**config.mk**
```make
export PLATFORM = asap7
export DESIGN_NAME = instruction_fetch
export DESIGN_NICKNAME = d
export VERILOG_FILES = /design/src/rtl/instruction_fetch.sv
export SDC_FILE = /design/constraint.sdc
export NUM_CORES = 1
export LEC_CHECK = 0
export ABC_CLOCK_PERIOD_IN_PS = 660
export BUFFER_PORTS_ARGS = -buffer_cell BUFx2_ASAP7_75t_R
export CAP_MARGIN = 5
export CORE_ASPECT_RATIO = 0.7
export CORE_MARGIN = 1
export CORE_UTILIZATION = 35
export CORNER = WC
export DETAILED_ROUTE_END_ITERATION = 10
export GPL_ROUTABILITY_DRIVEN = 0
export HOLD_SLACK_MARGIN = 8.0
export PLACE_DENSITY_LB_ADDON = 0.15
export SLEW_MARGIN = 20
export SYNTH_ARGS = -nofsm -noshare
export SYNTH_HDL_FRONTEND = slang
export SYNTH_SLANG_ARGS = --single-unit
```
**constraint.sdc**
```tcl
# times in ps, capacitances in fF
create_clock -name clk -period 660 [get_ports clk]
set_clock_uncertainty 15 [all_clocks]
set_input_delay 66 -clock clk [delete_from_list [all_inputs] [get_ports clk]]
set_output_delay 66 -clock clk [all_outputs]
set_load 3 [all_outputs]
```
**src/rtl/instruction_fetch.sv**
```systemverilog
// Instruction fetch stage: owns the fetch PC, drives the level-held icache read
// handshake, and buffers returned words with their PCs in a small queue to decode.
// Redirects flush the queue; an in-flight miss is drained before the PC moves.
module instruction_fetch #(
  parameter logic [31:0] RESET_PC    = 32'h0000_0000,
  parameter int unsigned QUEUE_DEPTH = 4
) (
  input  logic        clk,
  input  logic        reset,
  output logic        icache_read_request,
  output logic [31:0] icache_addr,
  input  logic        icache_read_response,
  input  logic [31:0] icache_read_data,
  output logic        instr_valid,
  input  logic        instr_ready,
  output logic [31:0] instr_data,
  output logic [31:0] instr_pc,
  input  logic        redirect,
  input  logic [31:0] redirect_pc
);

  localparam int unsigned PtrW = $clog2(QUEUE_DEPTH);
  localparam logic [PtrW:0] DepthC = (PtrW + 1)'(QUEUE_DEPTH);

  typedef enum logic [1:0] {StIdle, StFetch, StDrain} state_e;

  state_e          state_q;
  logic [31:0]     pc_q;
  logic [31:0]     pending_pc_q;
  logic            req_q;
  logic [PtrW-1:0] rd_ptr_q, rd_ptr_d;
  logic [PtrW-1:0] wr_ptr_q, wr_ptr_d;
  logic [PtrW:0]   count_q, count_d;
  logic [31:0]     q_pc_q   [QUEUE_DEPTH];
  logic [31:0]     q_data_q [QUEUE_DEPTH];

  logic        push, pop;
  logic        has_room;
  logic [31:0] redirect_target;

  assign redirect_target     = redirect_pc & ~32'h1;
  assign icache_read_request = req_q;
  assign icache_addr         = pc_q;
  assign instr_valid         = (count_q != '0);
  assign instr_data          = instr_valid ? q_data_q[rd_ptr_q] : 32'h0;
  assign instr_pc            = instr_valid ? q_pc_q[rd_ptr_q] : 32'h0;

  // Queue control: a redirect voids any pop/push this cycle and empties the queue.
  always_comb begin
    push     = (state_q == StFetch) && icache_read_response && !redirect;
    pop      = instr_valid && instr_ready && !redirect;
    rd_ptr_d = rd_ptr_q;
    wr_ptr_d = wr_ptr_q;
    count_d  = count_q;
    if (redirect) begin
      rd_ptr_d = wr_ptr_q;
      count_d  = '0;
    end else begin
      if (pop)  rd_ptr_d = rd_ptr_q + PtrW'(1);
      if (push) wr_ptr_d = wr_ptr_q + PtrW'(1);
      count_d = count_q + (PtrW + 1)'(push) - (PtrW + 1)'(pop);
    end
    has_room = (count_d < DepthC);
  end

  // Queue pointers and occupancy.
  always_ff @(posedge clk) begin
    if (reset) begin
      rd_ptr_q <= '0;
      wr_ptr_q <= '0;
      count_q  <= '0;
    end else begin
      rd_ptr_q <= rd_ptr_d;
      wr_ptr_q <= wr_ptr_d;
      count_q  <= count_d;
    end
  end

  // Queue storage; contents are only observed through count, so no reset needed.
  always_ff @(posedge clk) begin
    if (push) begin
      q_pc_q[wr_ptr_q]   <= pc_q;
      q_data_q[wr_ptr_q] <= icache_read_data;
    end
  end

  // Fetch FSM: pc and request only change when no transaction is outstanding
  // or at the edge where the outstanding response arrives.
  always_ff @(posedge clk) begin
    if (reset) begin
      state_q      <= StIdle;
      pc_q         <= RESET_PC;
      req_q        <= 1'b0;
      pending_pc_q <= 32'h0;
    end else begin
      unique case (state_q)
        StIdle: begin
          if (redirect) begin
            pc_q    <= redirect_target;
            state_q <= StFetch;
            req_q   <= 1'b1;
          end else if (has_room) begin
            state_q <= StFetch;
            req_q   <= 1'b1;
          end
        end
        StFetch: begin
          if (icache_read_response) begin
            if (redirect) begin
              pc_q <= redirect_target;
            end else begin
              pc_q <= pc_q + 32'd4;
              if (!has_room) begin
                state_q <= StIdle;
                req_q   <= 1'b0;
              end
            end
          end else if (redirect) begin
            // Miss outstanding: address must hold until the cache answers.
            pending_pc_q <= redirect_target;
            state_q      <= StDrain;
          end
        end
        StDrain: begin
          if (icache_read_response) begin
            // A redirect landing on the drain response is the newest target.
            pc_q    <= redirect ? redirect_target : pending_pc_q;
            state_q <= StFetch;
            req_q   <= 1'b1;
          end else if (redirect) begin
            pending_pc_q <= redirect_target;
          end
        end
        default: begin
          state_q <= StIdle;
          req_q   <= 1'b0;
        end
      endcase
    end
  end

endmodule
```
==> flow_summary_export.csv, run 1 <==
group,metric,value,unit
finish,area_delta_synth_final,12.9,%
logic_synthesis,ys_top_cells_by_count,"DFFHQNx1, NAND2x1, INVx1",
floorplanning,start_util,35.4,%
critical_path,cp_max_fo,36,
logic_synthesis,synth_top_area_cell,"DFFHQNx1",
power,max-vdd-ir-drop,2.62,mV
finish,finalNonFillerCells,2410,
clock_tree,clock-sinks,332,
flow_run,cap_violations,0,
sta,slew_headroom,29.2,%
global_routing,grt_overflow,0,
sta,period_share,96.6,%
routing,vias,18000,
critical_path,worstReg2RegStart,"state_q[0]",
logic_synthesis,synthArstFlopShare,0,%
routing,viasPerCell,7.45,
floorplanning,die_height,24.1,um
routing,drt_iter0_drc,405,
sta,worstMarginPinSlew,227,ps
power,p_leak,3600,nW
critical_path,endpoint_kind,"primary output",
routing,wl,5.89,mm
critical_path,cpPeakStageDelay,136,ps
routing,first_pass_iters,6,
place,place_ws,47.9,ps
place,dp.cells,2195,
clock_tree,cts_setup_buffers,0,
clock_tree,cts.clk_slew.worst_paths,25,ps
finish,drive_gt1_share,42.1,%
sta,setup_viol,0,
critical_path,cp_slowest_cell,"DFFHQNx3",
global_routing,gr-usage-all-layers,8.58,%
outcome,status,"finished, final reports clean",
place,port_buffers,165,
finish,finalNetCount,2263,
sta,min_period,637,ps
global_routing,grt_max_degree,66,
global_routing,grt_pass1_wl,8.91,mm
clock_tree,clock-root-buffer,"BUFx8",
sta,fin_setup_tns,0,ps
critical_path,cpLargestDelayFamily,"buffers and inverters",
logic_synthesis,synth_nets,2039,
sta,fmaxAchievable,1570,MHz
power,p_per_area,5460,mW/mm2
place,dp_hpwl,3.81,mm
clock_tree,clk_latency,131,ps
critical_path,worstPathArrival,556,ps
critical_path,cp.required,579,ps
sta,final-hold-violation-count,0,
place,place_area,252,um2
logic_synthesis,synth_top_area_share,39.8,%
sta,layout_setup_ws,22.8,ps
clock_tree,ctsResizeCount,0,
critical_path,endpoint,"instr_data[18]",
finish,seq_area,96.9,um2
routing,wire_per_inst,2.44,um
critical_path,start_kind,"flip-flop",
finish,multi_input_area,123,um2
critical_path,r2r_end,"icache_read_request",
floorplanning,die-area,807,um2
critical_path,critPathKind,"reg -> out",
logic_synthesis,synth_flop_cell,"DFFHQNx1",
logic_synthesis,synthDistinctLibCells,29,
clock_tree,holdBufCountCts,172,
logic_synthesis,ys_warn_count,1,
finish,fillers,3496,
floorplanning,die_x,33.5,um
clock_tree,cts_tree,"built",
finish,post-route-util,39.9,%
logic_synthesis,synth_seq_cells,332,
sta,drv_slew,0,
floorplanning,io_pins,167,
critical_path,r2r_slack,42,ps
floorplanning,std_cell_rows,81,
clock_tree,h-tree-depth,1,
global_routing,first_global_vias,16300,
logic_synthesis,synthCells,1969,
clock_tree,cts_buffer_depth,3,
routing,route.detailed.drc,0,
logic_synthesis,synthTopCellsByArea,"DFFHQNx1, NAND2x1, OA211x2",
critical_path,crit_chain,"BUFx3, NAND2x1, OA211x2, OA21x2, BUFx2",
floorplanning,core,689,um2
clock_tree,cts_buffers,20,
critical_path,crit_buf_inv,2,
sta,rsz0062_at_grt,"false",
logic_synthesis,seq_area_frac_synth,39.8,%
logic_synthesis,yosysMostFrequentCell,"DFFHQNx1",
finish,finalInstanceArea,275,um2
logic_synthesis,synth_area,243,um2
routing,drtAntennaViolNets,0,
critical_path,worst-path-stages,5,
min_path,hold_path_class,"in -> reg",
logic_synthesis,postSynthAreaPerCell,0.124,um2
finish,diodes,0,
critical_path,rr_worst_depth,12,
power by group:
group / total [W] / internal [W] / switching [W]
Clock: 0.000410 / 0.000233 / 0.000177
Sequential: 0.000697 / 0.000625 / 0.0000706
Combinational: 0.000395 / 0.000236 / 0.000156
Total: 0.00150 / 0.00109 / 0.000404
final cells by class:
cell class	count	share of cell area, %
Timing Repair Buffer	396	10.9
Inverter	215	3.44
Sequential cell	332	35.2
Multi-Input combinational cell	1228	44.7
Tap cell	203	2.15
Clock buffer	31	3.29
Clock inverter	5	0.260
tightest hold or removal path, delay by kind of cell:
kind | cells | cell delay, ps
buffers and inverters | 3 | 82
AO/OA/AOI/OAI | 1 | 33
worst min-delay path by stage:
stage                               startpoint               to  cells past startpoint
after floorplan            icache_read_data[0]   q_data_q[2][0]                      1
after global routing      icache_read_data[14]  q_data_q[3][14]                      4
after detailed placement       pending_pc_q[0]  pending_pc_q[0]                      2
after CTS                 icache_read_data[29]  q_data_q[3][29]                      4
after global placement         pending_pc_q[0]  pending_pc_q[0]                      2
final                     icache_read_data[29]  q_data_q[3][29]                      4
placed cells by master (no fill, tap or decap), types with 3 or more instances in the layout:
cell type	instances
OR2x2	6
AND2x2	80
AOI22x1	5
AND3x1	15
OAI21x1	22
BUFx16f	18
AO32x1	20
AOI221x1	9
AOI21x1	3
BUFx8	3
AO22x1	32
OR4x1	11
OA211x2	184
NOR2x1	81
AOI211x1	8
XNOR2x2	16
BUFx3	9
DFFHQNx2	3
NAND2x1	307
AO21x1	171
BUFx10	4
DFFHQNx1	328
BUFx6f	10
OR3x1	37
BUFx2	372
INVx1	213
BUFx24	4
AO221x1	11
OA21x2	204
BUFx5	6
through the flow:
step	hold slack (ps)	total power, W
finish	14.7	0.00150
global route	8.13	0.00155
CTS	8.03	0.00151
detailed placement	72.7	0.00109
global placement	72.9	0.00109
floorplan	63.7	0.00104
cell families (layout without fill, tap and decap cells):
kind of cell	after synthesis	count (layout)	synth area share [%]
flip-flops	332	332	39.8
AO/OA/AOI/OAI	670	670	29.8
XOR/XNOR	16	16	1.05
adder cells (fa/ha/maj)	1	1	0.0839
buffers and inverters	409	647	9.74
AND/OR/NAND/NOR	541	541	19.6
flip-flops by register name, summed over array words and instances, names as in the netlist, named ones only:
name                 cells
state_q                  2
count_q                  3
wr_ptr_q                 2
q_data_q               128
icache_addr             32
rd_ptr_q                 2
q_pc_q                 128
icache_read_request      1
pending_pc_q            32
routing by layer:
| layer | vias up | wire [um] | GRT usage (%) |
|---|---|---|---|
| M1 | 7020 | - | - |
| M2 | 9982 | 2740 | 22.7 |
| M3 | 811 | 2580 | 16.0 |
| M4 | 144 | 417 | 1.91 |
| M5 | 0 | 150 | 1.38 |
| M6 | 0 | 0 | 0 |
| M7 | - | 0 | 0 |
(Power assumes the default switching activity.)
==> run 2, diff against run 1 <==
- ABC_AREA: not set -> 1
==> run 2 against run 1 <==
Against the previous run:
- first-iteration DRC count decreased by 26%
- flip-flop and latch count unchanged
- via count decreased by 4.9%
- utilization decreased by 0.34 points
- power increased by 8.1%
- critical path type is now reg -> reg
- combinational power increased by 24%
==> flow_summary_export.csv, run 2 <==
group,metric,value,unit
floorplanning,core,675,um2
flow_run,cap_violations,0,
logic_synthesis,synthTopCellsByArea,"DFFHQNx1, AO21x1, NOR2x1",
routing,route.detailed.drc,0,
finish,post-route-util,39.6,%
finish,fillers,3308,
clock_tree,clock-sinks,332,
global_routing,first_global_vias,16100,
routing,vias,17100,
logic_synthesis,ys_warn_count,1,
power,max-vdd-ir-drop,2.40,mV
finish,seq_area,96.9,um2
logic_synthesis,ys_top_cells_by_count,"AO21x1, DFFHQNx1, NOR2x1",
clock_tree,clk_latency,131,ps
place,port_buffers,165,
finish,area_delta_synth_final,11.2,%
finish,drive_gt1_share,28.0,%
sta,worstMarginPinSlew,230,ps
place,dp_hpwl,3.54,mm
power,intPower,0.00113,W
finish,final_cell_mix,"AO21x1, BUFx2, DFFHQNx1",
logic_synthesis,postSynthAreaPerCell,0.130,um2
power,clockPowerShare,24.0,%
floorplanning,die-area,797,um2
min_path,hold_path_class,"in -> reg",
clock_tree,clock-root-buffer,"BUFx8",
routing,drt_iter0_drc,298,
finish,diodes,0,
outcome,status,"finished, final reports clean",
routing,wire_per_inst,2.48,um
power,combinationalPowerShare,30.3,%
clock_tree,h-tree-depth,1,
power,p_switching,0.000487,W
clock_tree,cts_tree,"built",
logic_synthesis,synth_nets,1925,
finish,finalNetCount,2163,
logic_synthesis,synthDistinctLibCells,42,
sta,rsz0062_at_grt,"false",
clock_tree,cts_buffer_depth,3,
sta,fin_setup_tns,0,ps
logic_synthesis,synth_top_area_cell,"DFFHQNx1",
sta,final-hold-violation-count,0,
critical_path,cp_max_fo,38,
routing,wl,5.72,mm
global_routing,grt_overflow,0,
logic_synthesis,synth_area,240,um2
power,power_switching_share,30.0,%
floorplanning,start_util,35.6,%
routing,drtAntennaViolNets,0,
logic_synthesis,seq_area_frac_synth,40.3,%
logic_synthesis,synth_flop_cell,"DFFHQNx1",
routing,first_pass_iters,4,
power,p_per_area,6070,mW/mm2
sta,slew_headroom,28.1,%
logic_synthesis,synthArstFlopShare,0,%
logic_synthesis,synthCells,1855,
clock_tree,cts_buffers,20,
critical_path,cp.required,752,ps
sta,fmaxAchievable,1580,MHz
routing,viasPerCell,7.40,
sta,setup_viol,0,
finish,final_common_cell,"AO21x1",
logic_synthesis,yosysMostFrequentCell,"AO21x1",
floorplanning,die_height,23.9,um
finish,reg_top3,"q_data_q: 128 flops, q_pc_q: 128 flops",
critical_path,critPathKind,"reg -> reg",
logic_synthesis,synth_top_area_share,40.3,%
critical_path,start_kind,"flip-flop",
floorplanning,std_cell_rows,80,
critical_path,endpoint_kind,"flip-flop",
sta,layout_setup_ws,26.0,ps
clock_tree,cts.clk_slew.worst_paths,25,ps
clock_tree,cts_setup_buffers,0,
sta,period_share,96.1,%
sta,drv_slew,0,
critical_path,worstPathArrival,726,ps
global_routing,grt_pass1_wl,8.75,mm
floorplanning,io_pins,167,
global_routing,gr-usage-all-layers,8.50,%
power,p_leak,3310,nW
logic_synthesis,synth_seq_cells,332,
place,place_ws,39.9,ps
global_routing,grt_max_degree,75,
power,seq_power_share,45.7,%
floorplanning,die_x,33.3,um
finish,multi_input_area,122,um2
sta,min_period,634,ps
run 2: cell count changes in the layout (fill, tap and decap cells not counted), moves of 31 or more:
cell,previous run,this run
BUFx2,372,341
OA211x2,184,16
INVx1,213,83
OA21x2,204,67
NOR2x1,81,302
AO21x1,171,576
NAND2x1,307,45
AOI21x1,3,97
AND2x2,80,39
run 2: cell families (layout without fill, tap and decap cells):
logic type | after synthesis | count (layout) | share of synthesized area (%)
AO/OA/AOI/OAI | 830 | 830 | 33.7
XOR/XNOR | 6 | 6 | 0.400
adder cells (fa/ha/maj) | 1 | 1 | 0.0849
buffers and inverters | 251 | 503 | 8.98
flip-flops | 332 | 332 | 40.3
AND/OR/NAND/NOR | 435 | 435 | 16.6
run 2: critical path: stages (launching register included):
cell	delay, ps
DFFHQNx1	95
BUFx2	53
INVx3	24
NAND2x2	34
NAND2x2	33
NAND2x1	35
OA21x2	43
NAND2x1	49
BUFx6f	64
AOI221x1	44
BUFx2	41
AOI21x1	16
BUFx2	29
run 2: path summary, 6_finish.rpt:
path	endpoint	cells after the start	slack [ps]	from
worst min register to register	icache_addr[31]	2	84	icache_addr[31]
worst min-delay path	q_data_q[0][26]	4	13	icache_read_data[26]
worst max-delay path	icache_addr[29]	12	26	state_q[0]
worst max register to register	icache_addr[29]	12	26	state_q[0]
run 2: power by group through the flow:
| stage | Combinational, W | Sequential [W] | Clock [W] |
|---|---|---|---|
| CTS | 0.000492 | 0.000742 | 0.000396 |
| floorplan | 0.000412 | 0.000751 | 0 |
| finish | 0.000491 | 0.000742 | 0.000390 |
| detailed placement | 0.000469 | 0.000758 | 0 |
| global route | 0.000520 | 0.000749 | 0.000410 |
| global placement | 0.000466 | 0.000758 | 0 |
run 2: routing by layer:
layer,global-route usage [%],up-vias,wire (um)
M1,-,6741,-
M2,21.9,9474,2670
M3,16.7,723,2570
M6,0,0,0
M7,0,-,0
M4,1.46,141,318
M5,1.35,0,164
run 2: area by class of cell:
class                      count  share of cell area [%]
multi-input combinational   1272                    45.6
clock buffer                  28                    3.10
sequential                   332                    36.2
clock inverter                 8                   0.344
tap                          201                    2.19
inverter                      92                    1.60
timing repair buffer         375                    10.9
run 2: what timing repair did:
action / in CTS / in global routing
resized for setup: 3 / 3
hold buffers: 159 / 11
endpoints found under the setup margin: 38 / 37
hold endpoints to repair: 167 / 19
gates cloned: 0 / 0
run 2: through the flow:
step	hold WS, ps	cell area (um2)	std cells	total power, W
floorplan	63.7	240	1855	0.00116
global placement	83.0	246	2102	0.00122
detailed placement	83.5	246	2102	0.00123
CTS	8.02	266	2297	0.00163
global route	8.22	267	2308	0.00168
finish	13.3	267	2308	0.00162
==> run 3, diff against run 2 <==
- CAP_MARGIN: 5 -> 20
- CELL_PAD_IN_SITES_DETAIL_PLACEMENT: not set -> 0
- CELL_PAD_IN_SITES_GLOBAL_PLACEMENT: not set -> 1
==> run 3 against run 2 <==
Against the previous run:
- final cell count is 0.13% higher
- worst setup slack better by 18 ps
- first-iteration DRC count shrank 11%
- wire length increased by 0.17%
- cell area shrank 0.37%
- critical path depth down 7
- register-to-register slack better by 29 ps
- count of clock-buffer cells in the layout grew 2
- power down 1.5%
- die area unchanged
- clock power decreased by 5.6%
==> flow_summary_export.csv, run 3 (synthesis results as in run 2) <==
group,metric,value,unit
outcome,status,"finished, final reports clean",
routing,vias,17000,
clock_tree,clk_latency,130,ps
place,port_buffers,165,
routing,wire_per_inst,2.48,um
critical_path,cp.required,579,ps
floorplanning,die_height,23.9,um
critical_path,endpoint_kind,"primary output",
finish,reg_top3,"q_data_q: 128 flops, q_pc_q: 128 flops",
routing,m3_length,2.55,mm
sta,setup_viol,0,
finish,finalNetCount,2166,
floorplanning,die-area,797,um2
routing,wl,5.73,mm
sta,fmaxAchievable,1620,MHz
floorplanning,io_pins,167,
routing,drt_iter0_drc,266,
sta,min_period,616,ps
global_routing,first_global_vias,15800,
finish,final_cell_mix,"AO21x1, BUFx2, DFFHQNx1",
global_routing,grt_max_degree,69,
routing,wirelength_m2,2.71,mm
global_routing,gr-usage-all-layers,8.48,%
finish,drive_gt1_share,28.1,%
clock_tree,cts_tree,"built",
power,max-vdd-ir-drop,1.99,mV
finish,fillers,3399,
finish,diodes,0,
power,p_per_area,6000,mW/mm2
place,dp_hpwl,3.63,mm
routing,viasPerCell,7.34,
sta,worstMarginPinSlew,232,ps
power,p_leak,3290,nW
critical_path,worstPathArrival,535,ps
finish,area_delta_synth_final,10.8,%
critical_path,start_kind,"flip-flop",
floorplanning,std_cell_rows,80,
critical_path,cp_max_fo,37,
global_routing,grt_pass1_wl,8.69,mm
finish,final_common_cell,"AO21x1",
clock_tree,clock-root-buffer,"BUFx8",
clock_tree,cts_buffers,20,
floorplanning,die_x,33.3,um
finish,post-route-util,39.4,%
min_path,hold_path_class,"in -> reg",
sta,slew_headroom,27.5,%
clock_tree,cts_buffer_depth,3,
floorplanning,core,675,um2
sta,rsz0062_at_grt,"false",
place,dp.cells,2110,
finish,finalNonFillerCells,2311,
sta,period_share,93.3,%
floorplanning,start_util,35.6,%
sta,drv_slew,0,
clock_tree,clock-sinks,332,
clock_tree,cts_setup_buffers,0,
critical_path,critPathKind,"reg -> out",
clock_tree,h-tree-depth,1,
routing,first_pass_iters,4,
global_routing,grt_overflow,0,
routing,route.detailed.drc,0,
clock_tree,cts.clk_slew.worst_paths,24,ps
flow_run,cap_violations,0,
sta,fin_setup_tns,0,ps
routing,wl_m4,304,um
sta,final-hold-violation-count,0,
routing,drtAntennaViolNets,0,
## run 3: cell types whose count changed in the layout (fill, tap and decap cells not counted)
cell / previous run / this run
BUFx5: 11 / 15
BUFx12f: 1 / 0
BUFx24: 3 / 1
BUFx6f: 14 / 8
CKINVDCx5p33: 1 / 0
INVx5: 5 / 3
INVx4: 0 / 1
BUFx10: 3 / 4
BUFx4f: 0 / 3
BUFx2: 341 / 347
## run 3: layout make-up
type,instances,area (um2),area share (%)
multi-input cells,1272,122,45.8
flip-flops and latches,332,96.9,36.4
repair buffers,378,29.1,10.9
clock buffers,30,7.84,2.95
well taps,201,5.86,2.20
inverters,92,4.26,1.60
clock inverters,6,0.496,0.186
## run 3: routing by layer
layer / part of all wire [%] / global-route usage (%)
M2: 47 / 21.9
M3: 44 / 16.4
M4: 5.3 / 1.55
M5: 2.9 / 1.39
M6: 0 / 0
M7: 0 / 0
## run 3: power by group
group / total [W] / leakage [nW] / switching (W) / internal, W
combinational: 0.000487 / 2070 / 0.000236 / 0.000249
clock: 0.000368 / 175 / 0.000171 / 0.000197
sequential: 0.000742 / 1040 / 0.0000756 / 0.000665
## run 3: final timing paths
check / endpoint / slack [ps] / cells past startpoint / from
worst max register to register: icache_read_request / 55 / 14 / count_q[0]
worst min-delay path: icache_addr[13] / 13 / 5 / redirect_pc[13]
worst max-delay path: instr_data[3] / 44 / 5 / count_q[0]
worst min register to register: icache_addr[31] / 85 / 2 / icache_addr[31]
## run 3: metrics by stage
stage          hold WS (ps)  setup slack (ps)  cell area (um2)  power, W
3_5_place_dp           84.1              41.3              246   0.00123
2_1_floorplan          63.7              12.2              240   0.00116
4_1_cts                8.11              5.19              266   0.00161
5_1_grt                8.33              12.9              266   0.00165
6_report               12.8              44.1              266   0.00160
3_3_place_gp           82.9              43.1              246   0.00123
## run 3: critical path, cell delays in order, from the launching register on
cell and delay (ps):
DFFHQNx1 90, AND3x1 54, BUFx6f 72, BUFx10 85
AOI21x1 31, BUFx2 43
## run 3: repair_timing
action / CTS / global route
gates resized for setup: 1 / 3
hold buffers: 161 / 4
endpoints found under the hold margin: 166 / 8
setup endpoints to repair: 29 / 17
